===== src/rtl/fadd_sched.sv =====
// Two-requester round-robin scheduler for a shared fixed-latency FP adder.
// Credit-gated per-requester result FIFOs; sticky error on tag/return misalignment.
module fadd_sched #(
    parameter int unsigned DEPTH = 4,
    parameter int unsigned LAT   = 3
) (
    input  logic        clk,
    input  logic        rst,
    input  logic        req0_valid,
    output logic        req0_ready,
    input  logic [31:0] req0_a,
    input  logic [31:0] req0_b,
    input  logic        req0_sub,
    input  logic        req1_valid,
    output logic        req1_ready,
    input  logic [31:0] req1_a,
    input  logic [31:0] req1_b,
    input  logic        req1_sub,
    output logic        res0_valid,
    input  logic        res0_ready,
    output logic [31:0] res0_data,
    output logic        res1_valid,
    input  logic        res1_ready,
    output logic [31:0] res1_data,
    output logic [31:0] fa_a,
    output logic [31:0] fa_b,
    output logic        fa_en,
    input  logic [31:0] fa_c,
    input  logic        fa_ready,
    output logic        err
);

    localparam int unsigned CW = $clog2(DEPTH + 1);
    localparam int unsigned PW = (DEPTH > 1) ? $clog2(DEPTH) : 1;
    localparam int unsigned SW = $clog2(LAT + 1);
    localparam logic [CW:0]   LIMIT     = DEPTH[CW:0];
    localparam logic [PW-1:0] LAST_PTR  = PW'(DEPTH - 1);
    localparam logic [SW-1:0] SUPP_INIT = SW'(LAT);

    logic [CW-1:0]  inflight [2];
    logic [CW-1:0]  count    [2];
    logic [CW:0]    occ      [2];
    logic [PW-1:0]  wr_ptr   [2];
    logic [PW-1:0]  rd_ptr   [2];
    logic [31:0]    mem      [2][DEPTH];
    logic [LAT-1:0] tag_v;
    logic [LAT-1:0] tag_id;
    logic           tag_out_v;
    logic           tag_out_id;
    logic           last;
    logic [SW-1:0]  supp;
    logic [1:0]     valid;
    logic [1:0]     elig;
    logic [1:0]     grant;
    logic [1:0]     push;
    logic [1:0]     pop;
    logic [1:0]     res_rdy;

    function automatic logic [PW-1:0] ptr_inc(input logic [PW-1:0] p);
        return (p == LAST_PTR) ? '0 : p + PW'(1);
    endfunction

    assign valid   = {req1_valid, req0_valid};
    assign res_rdy = {res1_ready, res0_ready};

    always_comb begin
        for (int unsigned n = 0; n < 2; n++) begin
            occ[n]  = {1'b0, inflight[n]} + {1'b0, count[n]};
            elig[n] = valid[n] && (occ[n] < LIMIT) && !rst;
        end
        // last=1 means requester 1 won most recently, so requester 0 has priority
        grant[0] = elig[0] && (!elig[1] || last);
        grant[1] = elig[1] && (!elig[0] || !last);
    end

    assign req0_ready = grant[0];
    assign req1_ready = grant[1];
    assign fa_en      = |grant;

    always_comb begin
        fa_a = '0;
        fa_b = '0;
        if (grant[0]) begin
            fa_a = req0_a;
            fa_b = {req0_b[31] ^ req0_sub, req0_b[30:0]};
        end else if (grant[1]) begin
            fa_a = req1_a;
            fa_b = {req1_b[31] ^ req1_sub, req1_b[30:0]};
        end
    end

    assign tag_out_v  = tag_v[LAT-1];
    assign tag_out_id = tag_id[LAT-1];
    assign push       = {tag_out_v & tag_out_id, tag_out_v & ~tag_out_id};

    always_comb begin
        for (int unsigned n = 0; n < 2; n++) begin
            pop[n] = res_rdy[n] && (count[n] != '0);
        end
    end

    assign res0_valid = !rst && (count[0] != '0);
    assign res1_valid = !rst && (count[1] != '0);
    assign res0_data  = mem[0][rd_ptr[0]];
    assign res1_data  = mem[1][rd_ptr[1]];

    always_ff @(posedge clk) begin
        if (rst) begin
            tag_v  <= '0;
            tag_id <= '0;
            last   <= 1'b1;
            supp   <= SUPP_INIT;
            err    <= 1'b0;
            for (int unsigned n = 0; n < 2; n++) begin
                inflight[n] <= '0;
                count[n]    <= '0;
                wr_ptr[n]   <= '0;
                rd_ptr[n]   <= '0;
            end
        end else begin
            for (int unsigned i = LAT - 1; i > 0; i--) begin
                tag_v[i]  <= tag_v[i-1];
                tag_id[i] <= tag_id[i-1];
            end
            tag_v[0]  <= fa_en;
            tag_id[0] <= grant[1];
            if (fa_en) last <= grant[1];
            // adder pipe is not reset, so stale returns may appear for LAT cycles
            if (supp != '0) supp <= supp - SW'(1);
            else if (fa_ready != tag_out_v) err <= 1'b1;
            for (int unsigned n = 0; n < 2; n++) begin
                inflight[n] <= inflight[n] + CW'(grant[n]) - CW'(push[n]);
                count[n]    <= count[n] + CW'(push[n]) - CW'(pop[n]);
                if (push[n]) wr_ptr[n] <= ptr_inc(wr_ptr[n]);
                if (pop[n])  rd_ptr[n] <= ptr_inc(rd_ptr[n]);
            end
        end
    end

    always_ff @(posedge clk) begin
        for (int unsigned n = 0; n < 2; n++) begin
            if (push[n]) mem[n][wr_ptr[n]] <= fa_c;
        end
    end

endmodule


===== config.mk =====
export PLATFORM = ihp-sg13g2
export DESIGN_NAME = fadd_sched
export DESIGN_NICKNAME = d
export VERILOG_FILES = /design/src/rtl/fadd_sched.sv
export SDC_FILE = /design/constraint.sdc
export NUM_CORES = 1
export LEC_CHECK = 0
export BUFFER_PORTS_ARGS = -buffer_cell sg13g2_buf_2
export CELL_PAD_IN_SITES_DETAIL_PLACEMENT = 1
export CELL_PAD_IN_SITES_GLOBAL_PLACEMENT = 1
export CORE_ASPECT_RATIO = 0.75
export CORE_MARGIN = 25
export CORE_UTILIZATION = 47
export DETAILED_ROUTE_END_ITERATION = 10
export GPL_TIMING_DRIVEN = 0
export HOLD_SLACK_MARGIN = 0.15
export PLACE_DENSITY = 0.88
export SYNTH_ARGS = -nofsm -noshare
export SYNTH_HDL_FRONTEND = slang
export SYNTH_SLANG_ARGS = --single-unit

===== constraint.sdc =====
create_clock -name clk -period 1.6 [get_ports clk]
set_input_delay 0.16 -clock clk [delete_from_list [all_inputs] [get_ports clk]]
set_output_delay 0.16 -clock clk [all_outputs]
set_load 0.005 [all_outputs]

==> results of run 1 <==
[registers in the layout (all words and copies together), names as in the netlist]
name,cells
last,1
err,1
wr_ptr,4
tag_id,3
inflight,6
rd_ptr,4
supp,2
tag_v,3
mem,256
count,6
[Yosys cell counts (7+ instances only)]
| cell | number |
|---|---|
| a21oi_1 | 8 |
| a22oi_1 | 64 |
| buf_1 | 48 |
| buf_2 | 25 |
| buf_4 | 8 |
| buf_8 | 17 |
| dfrbpq_1 | 286 |
| inv_1 | 69 |
| mux2_1 | 264 |
| mux4_1 | 64 |
| nand2_1 | 9 |
| nand2b_1 | 7 |
| nor2_1 | 24 |
| nor2b_1 | 13 |
| xnor2_1 | 8 |
| xor2_1 | 7 |
[power by group]
group / internal (mW) / switching (mW) / total, mW
Combinational: 1.10 / 0.733 / 1.84
Clock: 4.03 / 2.14 / 6.17
Sequential: 10.4 / 0.207 / 10.6
[critical path, stage by stage, from the launching register on]
cell	delay, ns
dfrbpq_2	0.18
buf_8	0.08
nor2_2	0.07
nand3_1	0.14
a221oi_1	0.14
buf_4	0.16
buf_16	0.08
buf_16	0.07
buf_8	0.07
buf_16	0.07
a22oi_1	0.06
inv_1	0.05
buf_2	0.09
[cell type report]
type / instances / area (um2) / area share [%]
clock inverter: 1 / 7.26 / 0.0217
inverter: 69 / 376 / 1.12
multi-input combinational: 521 / 9250 / 27.7
buffer: 98 / 1380 / 4.11
clock buffer: 49 / 2030 / 6.06
sequential: 286 / 14000 / 41.9
tie: 286 / 2080 / 6.20
timing repair buffer: 390 / 4310 / 12.9
[how the worst min path moves through the flow]
stage	end	slack, ns	cells past startpoint
after floorplan	tag_id[1]$_SDFF_PP0_	0.25	1
after global placement	tag_v[2]$_SDFF_PP0_	0.25	1
after detailed placement	tag_id[2]$_SDFF_PP0_	0.25	1
after global routing	mem[0][57]$_DFFE_PP_	0.16	2
final	mem[0][57]$_DFFE_PP_	0.17	2
after CTS	mem[0][167]$_DFFE_PP_	0.15	2
[layer usage]
metal	vias to the layer above	part of all wire, %	GRT usage (%)
Metal1	4943	-	-
Metal2	4697	54	25.4
Metal3	155	43	16.9
Metal4	4	1.8	0.195
Metal5	-	0.38	0.149
[repair_timing]
| action | CTS | global route |
|---|---|---|
| hold endpoints to repair | 186 | 0 |
| pin swaps | 24 | 37 |
| hold buffers | 33 | 0 |
| setup buffers | 20 | 14 |
| setup endpoints to repair | 174 | 239 |
| gates resized for setup | 93 | 40 |
[kinds of logic after synthesis]
group / synth area share (%)
other: 0.0291
flip-flops: 56.1
AND/OR/NAND/NOR: 3.43
XOR/XNOR: 0.872
buffers and inverters: 6.79
multiplexers: 29.0
AO/OA/AOI/OAI: 3.77
==> key figures, run 1 <==
Power
  • Final Power: 18.6 mW
  • LEAKAGE: 1280 nW
  • Power Dens Cells: 556 nW/um2
  • Peak supply drop: 6.63 mV

Setup path
  • Critical Path Sink Type: output port
  • Crit-path max FO: 8
  • Reg2reg setup slack: 0.10 ns
  • CP startpoint: count[0][2]$_SDFF_PP0_
  • Critical Path AT: 1.58 ns
  • Reg2reg path depth: 9
  • CP Launch Type: flop
  • Worst setup path class: reg -> out
  • FF-to-FF Start: tag_v[2]$_SDFF_PP0_
  • Reg2reg end: mem[0][222]$_DFFE_PP_
  • Crit path to: fa_b[15]
  • Worst Path Required: 1.44 ns

Worst hold path
  • Worst Min Path Start: fa_c[25]
  • HP Class: in -> reg

Route
  • Detailed Route WL: 64.3 mm
  • Via count: 9,799
  • WL per Instance: 37.8 um
  • DR WL Metal3: 28.0 mm
  • DRT Pass-1 Iters: 4
  • Iter 0 DRT Violations: 487
  • Metal4 routed WL: 1.13 mm
  • Drt drc: 0
  • Vias per cell: 5.76
  • Post-route ant nets: 0
  • Metal2 Wirelength: 35.0 mm

CTS
  • CTS tree: built
  • Total CTS buffers: 45
  • Insertion delay to the later sink of the worst-skew pair: 0.31 ns
  • Max Root-Sink Buffers: 3
  • H-Tree Depth: 3
  • Clock slew at reported path FFs: 0.03 ns
  • Clock Tree Root: buf_8
  • Sink Count: 286

Logic synthesis
  • Main synth FF type: dfrbpq_1
  • Cell taking the most area after synthesis: dfrbpq_1
  • Post-Syn Area per Cell: 25.5 um2
  • Post-synthesis sequential element count: 286
  • Cells after Synth: 980
  • Register area share after synthesis: 56.1%
  • Unique masters post-synth: 35
  • Top cell type's share of synthesized area: 56.1%
  • Mapped Area: 25,000 um2
  • Synth top area cells: dfrbpq_1 (56%), mux2_1 (19%), mux4_1 (9.8%)
  • Yosys warns: 1

Layout
  • Commonest non-fill, non-tap cell in the layout: buf_2
  • Fin cells: 1,700
  • FILL cells: 2,943
  • Area grow syn2layout: 34.1%
  • Fin nets: 1,866
  • ANT cells: 0
  • Final Cell Area: 33,500 um2
  • Final core occ: 64.1%
  • Layout cell share with drive strength beyond 1: 27.1%
  • Most frequent cells in the layout: buf_2 (321), tiehi (286), dfrbpq_1 (276)

STA
  • Worst-Margin Slew: 0.302 ns
  • Final Setup Violations: 63
  • Max-fanout violation count: 0
  • Max-slew violations: 0
  • Hold Vio Cnt, Final: 0
  • Min setup slack post-route: -0.144 ns
  • Hold Slack: 0.174 ns
  • Period utilization: 109%
  • Final min period: 1.74 ns
  • Setup_tns: -5.66 ns
  • Worst Skew: 0.0108 ns
  • Relative slew slack: 87.9%
  • RSZ-0062 raised after global routing: yes
  • Maximum clock rate: 0.573 GHz

Floorplanning
  • Die ar.: 78,900 um2
  • Die Height: 250 um
  • Chip width: 316 um
  • # Taps: 0
  • FP Rows: 52
  • IO Pins: 303
  • Core area: 52,200 um2
  • Initial Utilization: 47.8%

GRT
  • Gr usage total: 10.5%
  • Total grt overflow: 0
  • Largest net degree at the start of global routing: 9
  • First-pass GRT wire length: 92.6 mm
  • Initial antenna violation count: 0
  • Vias in the first global route: 11,000

Place
  • Post-Place Cell Area: 29,900 um2
  • Dpl hpwl: 48.7 mm
  • Placed cell count: 1,589
  • Gpl congestion: 0.668
  • PortBufs: 269
  • Pre-CTS setup slack: -0.425 ns

Outcome
  • Status: finished, violations left
  • Failing checks: setup timing

Flow run
  • Max_cap viols: 0
(Power assumes the default switching activity.)
==> run 2: changes to the inputs <==
--- a/config.mk
+++ b/config.mk
@@ -15,6 +15,7 @@
 export GPL_TIMING_DRIVEN = 0
 export HOLD_SLACK_MARGIN = 0.15
 export PLACE_DENSITY = 0.88
+export RECOVER_POWER = 100
 export SYNTH_ARGS = -nofsm -noshare
 export SYNTH_HDL_FRONTEND = slang
 export SYNTH_SLANG_ARGS = --single-unit
==> key figures, run 2 (synthesis results as in run 1) <==
Floorplanning
  • FP Rows: 52 (unchanged)
  • IO Pins: 303 (unchanged)
  • Die ar.: 78,900 um2 (unchanged)
  • Initial Utilization: 47.8% (unchanged)
  • Core area: 52,200 um2 (unchanged)
  • Chip width: 316 um (unchanged)
  • Die Height: 250 um (unchanged)
  • # Taps: 0 (unchanged)

Power
  • LEAKAGE: 1280 nW (about the same)
  • Power Dens Cells: 556 nW/um2 (about the same)
  • Peak supply drop: 6.63 mV (about the same)
  • Final Power: 18.6 mW (about the same)

Setup path
  • Worst path slowest cell: dfrbpq_2 (unchanged)
  • Crit path cell chain: buf_8, nor2_2, nand3_1, a221oi_1, buf_4, buf_16, buf_16, buf_8, buf_16, a22oi_1, inv_1, buf_2 (unchanged)
  • Crit path largest cell delay: 0.18 ns (about the same)
  • Worst path most repeated cell: buf_16 (unchanged)
  • Reg2reg setup slack: 0.03 ns (was 0.10 ns)
  • Crit path to: fa_b[15] (unchanged)
  • Critical path buffers and inverters: 8 (unchanged)
  • CP Launch Type: flop (unchanged)
  • Top delay family on crit path: buffers and inverters (unchanged)
  • Reg2reg path depth: 9 (unchanged)
  • Crit path depth: 12 (unchanged)
  • Crit-path max FO: 8 (unchanged)
  • Worst Path Required: 1.44 ns (about the same)
  • Critical Path Sink Type: output port (unchanged)
  • Reg2reg end: mem[0][222]$_DFFE_PP_ (unchanged)
  • FF-to-FF Start: tag_v[2]$_SDFF_PP0_ (unchanged)
  • Critical Path AT: 1.58 ns (about the same)
  • CP startpoint: count[0][2]$_SDFF_PP0_ (unchanged)
  • Worst setup path class: reg -> out (unchanged)

Layout
  • FILL cells: 2,942 (was 2,943)
  • Final core occ: 64.1% (about the same)
  • Fin nets: 1,866 (unchanged)
  • ANT cells: 0 (unchanged)
  • Max reg flops: 256 (unchanged)
  • Final Cell Area: 33,500 um2 (about the same)
  • Area taken by multi-input logic gates: 9250 um2 (unchanged)
  • Register area: 14,000 um2 (unchanged)
  • Layout cell share with drive strength beyond 1: 26.8% (was 27.1%)
  • Area grow syn2layout: 34.0% (was 34.1%)
  • Most frequent cells in the layout: buf_2 (317), tiehi (286), dfrbpq_1 (276) (was buf_2 (321), tiehi (286), dfrbpq_1 (276))
  • Commonest non-fill, non-tap cell in the layout: buf_2 (unchanged)

Outcome
  • Status: finished, violations left (unchanged)
  • Failing checks: setup timing (unchanged)

STA
  • Hold Slack: 0.174 ns (about the same)
  • Setup_tns: -5.66 ns (about the same)
  • Relative slew slack: 87.9% (about the same)
  • Final Setup Violations: 63 (unchanged)
  • RSZ-0062 raised after global routing: yes (unchanged)
  • Min setup slack post-route: -0.144 ns (about the same)
  • Period utilization: 109% (about the same)
  • Maximum clock rate: 0.574 GHz (was 0.573 GHz)
  • Worst-Margin Slew: 0.304 ns (was 0.302 ns)
  • Max-fanout violation count: 0 (unchanged)
  • Worst Skew: 0.0105 ns (was 0.0108 ns)
  • Final min period: 1.74 ns (about the same)
  • Max-slew violations: 0 (unchanged)
  • Hold Vio Cnt, Final: 0 (unchanged)

Worst hold path
  • HP Class: in -> reg (unchanged)
  • Hold Path Stages: 2 (unchanged)

Route
  • Drt drc: 0 (unchanged)
  • Post-route ant nets: 0 (unchanged)
  • DRT Pass-1 Iters: 4 (unchanged)
  • Detailed Route WL: 64.4 mm (was 64.3 mm)
  • Via count: 9,767 (was 9,799)
  • Iter 0 DRT Violations: 462 (was 487)
  • Vias per cell: 5.75 (was 5.76)
  • WL per Instance: 37.9 um (was 37.8 um)

GRT
  • Vias in the first global route: 11,000 (unchanged)
  • Largest net degree at the start of global routing: 9 (unchanged)
  • First-pass GRT wire length: 92.6 mm (unchanged)
  • Total grt overflow: 0 (unchanged)
  • Initial antenna violation count: 0 (unchanged)
  • Gr usage total: 10.5% (unchanged)

CTS
  • CTS tree: built (unchanged)
  • Insertion delay to the later sink of the worst-skew pair: 0.31 ns (about the same)
  • H-Tree Depth: 3 (unchanged)
  • Total CTS buffers: 45 (unchanged)
  • Clock Tree Root: buf_8 (unchanged)
  • Clock slew at reported path FFs: 0.03 ns (about the same)
  • Max Root-Sink Buffers: 3 (unchanged)
  • Sink Count: 286 (unchanged)

Place
  • Post-Place Cell Area: 29,900 um2 (unchanged)
  • PortBufs: 269 (unchanged)
  • Dpl hpwl: 48.7 mm (unchanged)
  • Gpl congestion: 0.668 (unchanged)

Flow run
  • Max_cap viols: 0 (unchanged)
## run 2: changes by cell type in the layout (fill, tap and decap cells not counted)
cell | previous run | this run
buf_1 | 71 | 75
buf_2 | 321 | 317
## run 2: per-stage QoR
| step | cells | setup WS [ns] |
|---|---|---|
| after floorplan | 1265 | 0.439 |
| after global routing | 1700 | -0.227 |
| after detailed placement | 1589 | -0.425 |
| after global placement | 1534 | 0.232 |
| after CTS | 1689 | -0.142 |
| final | 1700 | -0.144 |
## run 2: worst min path at each step
| stage | slack (ns) | end | startpoint |
|---|---|---|---|
| 2_1_floorplan | 0.25 | tag_id[1]$_SDFF_PP0_ | tag_id[0]$_SDFF_PP0_ |
| 3_3_place_gp | 0.25 | tag_v[2]$_SDFF_PP0_ | tag_v[1]$_SDFF_PP0_ |
| 4_1_cts | 0.15 | mem[0][167]$_DFFE_PP_ | fa_c[7] |
| 6_report | 0.17 | mem[0][57]$_DFFE_PP_ | fa_c[25] |
| 3_5_place_dp | 0.25 | tag_id[2]$_SDFF_PP0_ | tag_id[1]$_SDFF_PP0_ |
| 5_1_grt | 0.16 | mem[0][57]$_DFFE_PP_ | fa_c[25] |
## run 2: per-layer routing
metal	vias to the layer above	part of all wire (%)	wire, um	GRT usage [%]
Metal5	-	0.38	247	0.149
Metal4	4	1.7	1080	0.195
Metal3	146	44	28000	16.9
Metal2	4672	54	35000	25.4
Metal1	4945	-	-	-
## run 2: final cells by class
class | count | share of cell area (%)
timing repair buffer | 390 | 12.9
inverter | 69 | 1.12
sequential | 286 | 41.9
clock buffer | 49 | 6.06
tie | 286 | 6.21
clock inverter | 1 | 0.0217
multi-input combinational | 521 | 27.7
buffer | 98 | 4.11
## run 2: report_power, final
group / internal [mW] / switching (mW)
logic: 1.10 / 0.733
clock network: 4.03 / 2.14
registers: 10.4 / 0.207
total: 15.5 / 3.08
## run 2: timing repair
item                       in CTS  in global routing
hold buffers                   33                  0
cloned                          0                  0
pin swaps                      24                 37
setup endpoints to repair     174                239
resized for setup              93                 40
hold endpoints to repair      186                  0
setup buffers                  20                 14
==> run 3: changes to the inputs <==
--- a/config.mk
+++ b/config.mk
@@ -6,13 +6,12 @@
 export NUM_CORES = 1
 export LEC_CHECK = 0
 export BUFFER_PORTS_ARGS = -buffer_cell sg13g2_buf_2
-export CELL_PAD_IN_SITES_DETAIL_PLACEMENT = 1
+export CELL_PAD_IN_SITES_DETAIL_PLACEMENT = 0
 export CELL_PAD_IN_SITES_GLOBAL_PLACEMENT = 1
 export CORE_ASPECT_RATIO = 0.75
 export CORE_MARGIN = 25
 export CORE_UTILIZATION = 47
 export DETAILED_ROUTE_END_ITERATION = 10
-export GPL_TIMING_DRIVEN = 0
 export HOLD_SLACK_MARGIN = 0.15
 export PLACE_DENSITY = 0.88
 export RECOVER_POWER = 100
==> key figures, run 3 (synthesis results as in run 1) <==
Outcome
  • Status: finished, violations left (unchanged)
  • Failing checks: setup timing (unchanged)

Power
  • Final Power: 18.4 mW (was 18.6 mW)
  • Power Dens Cells: 563 nW/um2 (was 556 nW/um2)
  • Peak supply drop: 12.2 mV (was 6.63 mV)
  • LEAKAGE: 1480 nW (was 1280 nW)

GRT
  • Vias in the first global route: 10,200 (was 11,000)
  • Total grt overflow: 0 (unchanged)
  • Gr usage total: 8.93% (was 10.5%)
  • Initial antenna violation count: 0 (unchanged)
  • Largest net degree at the start of global routing: 9 (unchanged)
  • First-pass GRT wire length: 80.0 mm (was 92.6 mm)

Setup path
  • Critical Path AT: 1.44 ns (was 1.58 ns)
  • Reg2reg path depth: 5 (was 9)
  • Reg2reg setup slack: 0.15 ns (was 0.03 ns)
  • Worst setup path class: reg -> out (unchanged)
  • Reg2reg end: mem[0][25]$_DFFE_PP_ (was mem[0][222]$_DFFE_PP_)
  • Critical Path Sink Type: output port (unchanged)
  • Crit-path max FO: 7 (was 8)
  • CP Launch Type: flop (unchanged)
  • Worst Path Required: 1.44 ns (about the same)
  • FF-to-FF Start: tag_v[2]$_SDFF_PP0_ (unchanged)

Worst hold path
  • Hold Path Stages: 5 (was 2)
  • Worst Min Path Start: req1_valid (was fa_c[25])
  • HP Class: in -> reg (unchanged)
  • Hold path endpoint: tag_v[0]$_SDFF_PP0_ (was mem[0][57]$_DFFE_PP_)

STA
  • Min setup slack post-route: -0.00474 ns (was -0.144 ns)
  • Worst-Margin Slew: 0.452 ns (was 0.304 ns)
  • Hold Slack: 0.248 ns (was 0.174 ns)
  • Setup_tns: -0.00474 ns (was -5.66 ns)
  • Hold Vio Cnt, Final: 0 (unchanged)
  • Worst Skew: 0.00602 ns (was 0.0105 ns)
  • Maximum clock rate: 0.623 GHz (was 0.574 GHz)
  • Final min period: 1.60 ns (was 1.74 ns)
  • RSZ-0062 raised after global routing: yes (unchanged)
  • Max-slew violations: 0 (unchanged)
  • Period utilization: 100% (was 109%)
  • Max-fanout violation count: 0 (unchanged)
  • Relative slew slack: 82.0% (was 87.9%)
  • Final Setup Violations: 1 (was 63)

Floorplanning
  • Die Height: 250 um (unchanged)
  • # Taps: 0 (unchanged)
  • Chip width: 316 um (unchanged)
  • Initial Utilization: 47.8% (unchanged)
  • FP Rows: 52 (unchanged)
  • IO Pins: 303 (unchanged)
  • Die ar.: 78,900 um2 (unchanged)
  • Core area: 52,200 um2 (unchanged)

Layout
  • FILL cells: 2,409 (was 2,942)
  • Fin cells: 1,669 (was 1,700)
  • Commonest non-fill, non-tap cell in the layout: buf_2 (unchanged)
  • Area grow syn2layout: 31.1% (was 34.0%)
  • Final Cell Area: 32,700 um2 (was 33,500 um2)
  • Final core occ: 62.7% (was 64.1%)
  • Fin nets: 1,835 (was 1,866)
  • Most frequent cells in the layout: buf_2 (334), tiehi (286), dfrbpq_1 (275) (was buf_2 (317), tiehi (286), dfrbpq_1 (276))
  • ANT cells: 0 (unchanged)
  • Layout cell share with drive strength beyond 1: 26.7% (was 26.8%)
  • Max reg flops: 256 (unchanged)

Place
  • Placed cell count: 1,560 (was 1,589)
  • Dpl hpwl: 43.5 mm (was 48.7 mm)
  • Gpl congestion: 0.668 (about the same)
  • PortBufs: 302 (was 269)
  • Pre-CTS setup slack: 0.0780 ns (was -0.425 ns)
  • Post-Place Cell Area: 29,400 um2 (was 29,900 um2)

Route
  • Via count: 9,368 (was 9,767)
  • Vias per cell: 5.61 (was 5.75)
  • Iter 0 DRT Violations: 431 (was 462)
  • Post-route ant nets: 0 (unchanged)
  • WL per Instance: 33.3 um (was 37.9 um)
  • DRT Pass-1 Iters: 4 (unchanged)
  • Detailed Route WL: 55.6 mm (was 64.4 mm)
  • Drt drc: 0 (unchanged)

CTS
  • Clock Tree Root: buf_8 (unchanged)
  • Sink Count: 286 (unchanged)
  • Insertion delay to the later sink of the worst-skew pair: 0.31 ns (about the same)
  • Clock slew at reported path FFs: 0.03 ns (about the same)
  • H-Tree Depth: 3 (unchanged)
  • Total CTS buffers: 45 (unchanged)
  • CTS tree: built (unchanged)
  • Max Root-Sink Buffers: 3 (unchanged)

Flow run
  • Max_cap viols: 0 (unchanged)
[run 3: cell count changes in the layout (fill, tap and decap cells not counted), sizes merged]
cell / previous run / this run
dlygate4sd3: 33 / 37
buf: 504 / 469
[run 3: report_power, final]
part           switching [mW]  internal, mW
registers               0.191          10.4
logic                   0.674          1.06
clock network            2.08          4.03
total                    2.94          15.5
[run 3: repair_timing]
item	4_1_cts	5_1_grt
gates cloned	0	0
endpoints found under the setup margin	72	80
endpoints found under the hold margin	266	0
hold buffers	37	0
setup buffers	11	11
gates resized for setup	45	45
pin swaps	8	41
[run 3: worst max path at each step]
| stage | start | to | slack (ns) | depth (start not counted) |
|---|---|---|---|---|
| floorplan | count[0][4]$_SDFF_PP0_ | fa_a[0] | 0.44 | 9 |
| global placement | count[0][4]$_SDFF_PP0_ | fa_a[30] | 0.17 | 9 |
| detailed placement | count[0][4]$_SDFF_PP0_ | fa_a[29] | 0.08 | 9 |
| CTS | count[0][3]$_SDFF_PP0_ | fa_a[29] | 0.001 | 9 |
| global route | inflight[0][1]$_SDFF_PP0_ | fa_b[12] | -0.09 | 10 |
| finish | inflight[0][1]$_SDFF_PP0_ | fa_b[12] | -0.005 | 10 |
[run 3: layer usage]
| metal | vias up | global-route usage, % | wire [um] |
|---|---|---|---|
| Metal4 | 0 | 0.195 | 1130 |
| Metal1 | 4882 | - | - |
| Metal5 | - | 0 | 0 |
| Metal3 | 160 | 15.4 | 25600 |
| Metal2 | 4326 | 20.6 | 28900 |
[run 3: final cells by class]
class / instances / area, um2 / area share, %
Timing Repair Buffer: 457 / 4960 / 15.2
Clock buffer: 49 / 2030 / 6.19
Multi-Input combinational cell: 521 / 9250 / 28.3
Sequential cell: 286 / 14000 / 42.9
Tie cell: 286 / 2080 / 6.34
Clock inverter: 1 / 7.26 / 0.0222
Inverter: 69 / 376 / 1.15
[run 3: critical path, cell delays in order, from the launching register on]
cell and delay (ns):
dfrbpq_2 0.19, or2_1 0.14, buf_1 0.08, a221oi_1 0.14, buf_2 0.12, buf_8 0.10, buf_8 0.08, buf_8 0.07
a22oi_1 0.07, inv_1 0.05, buf_2 0.08
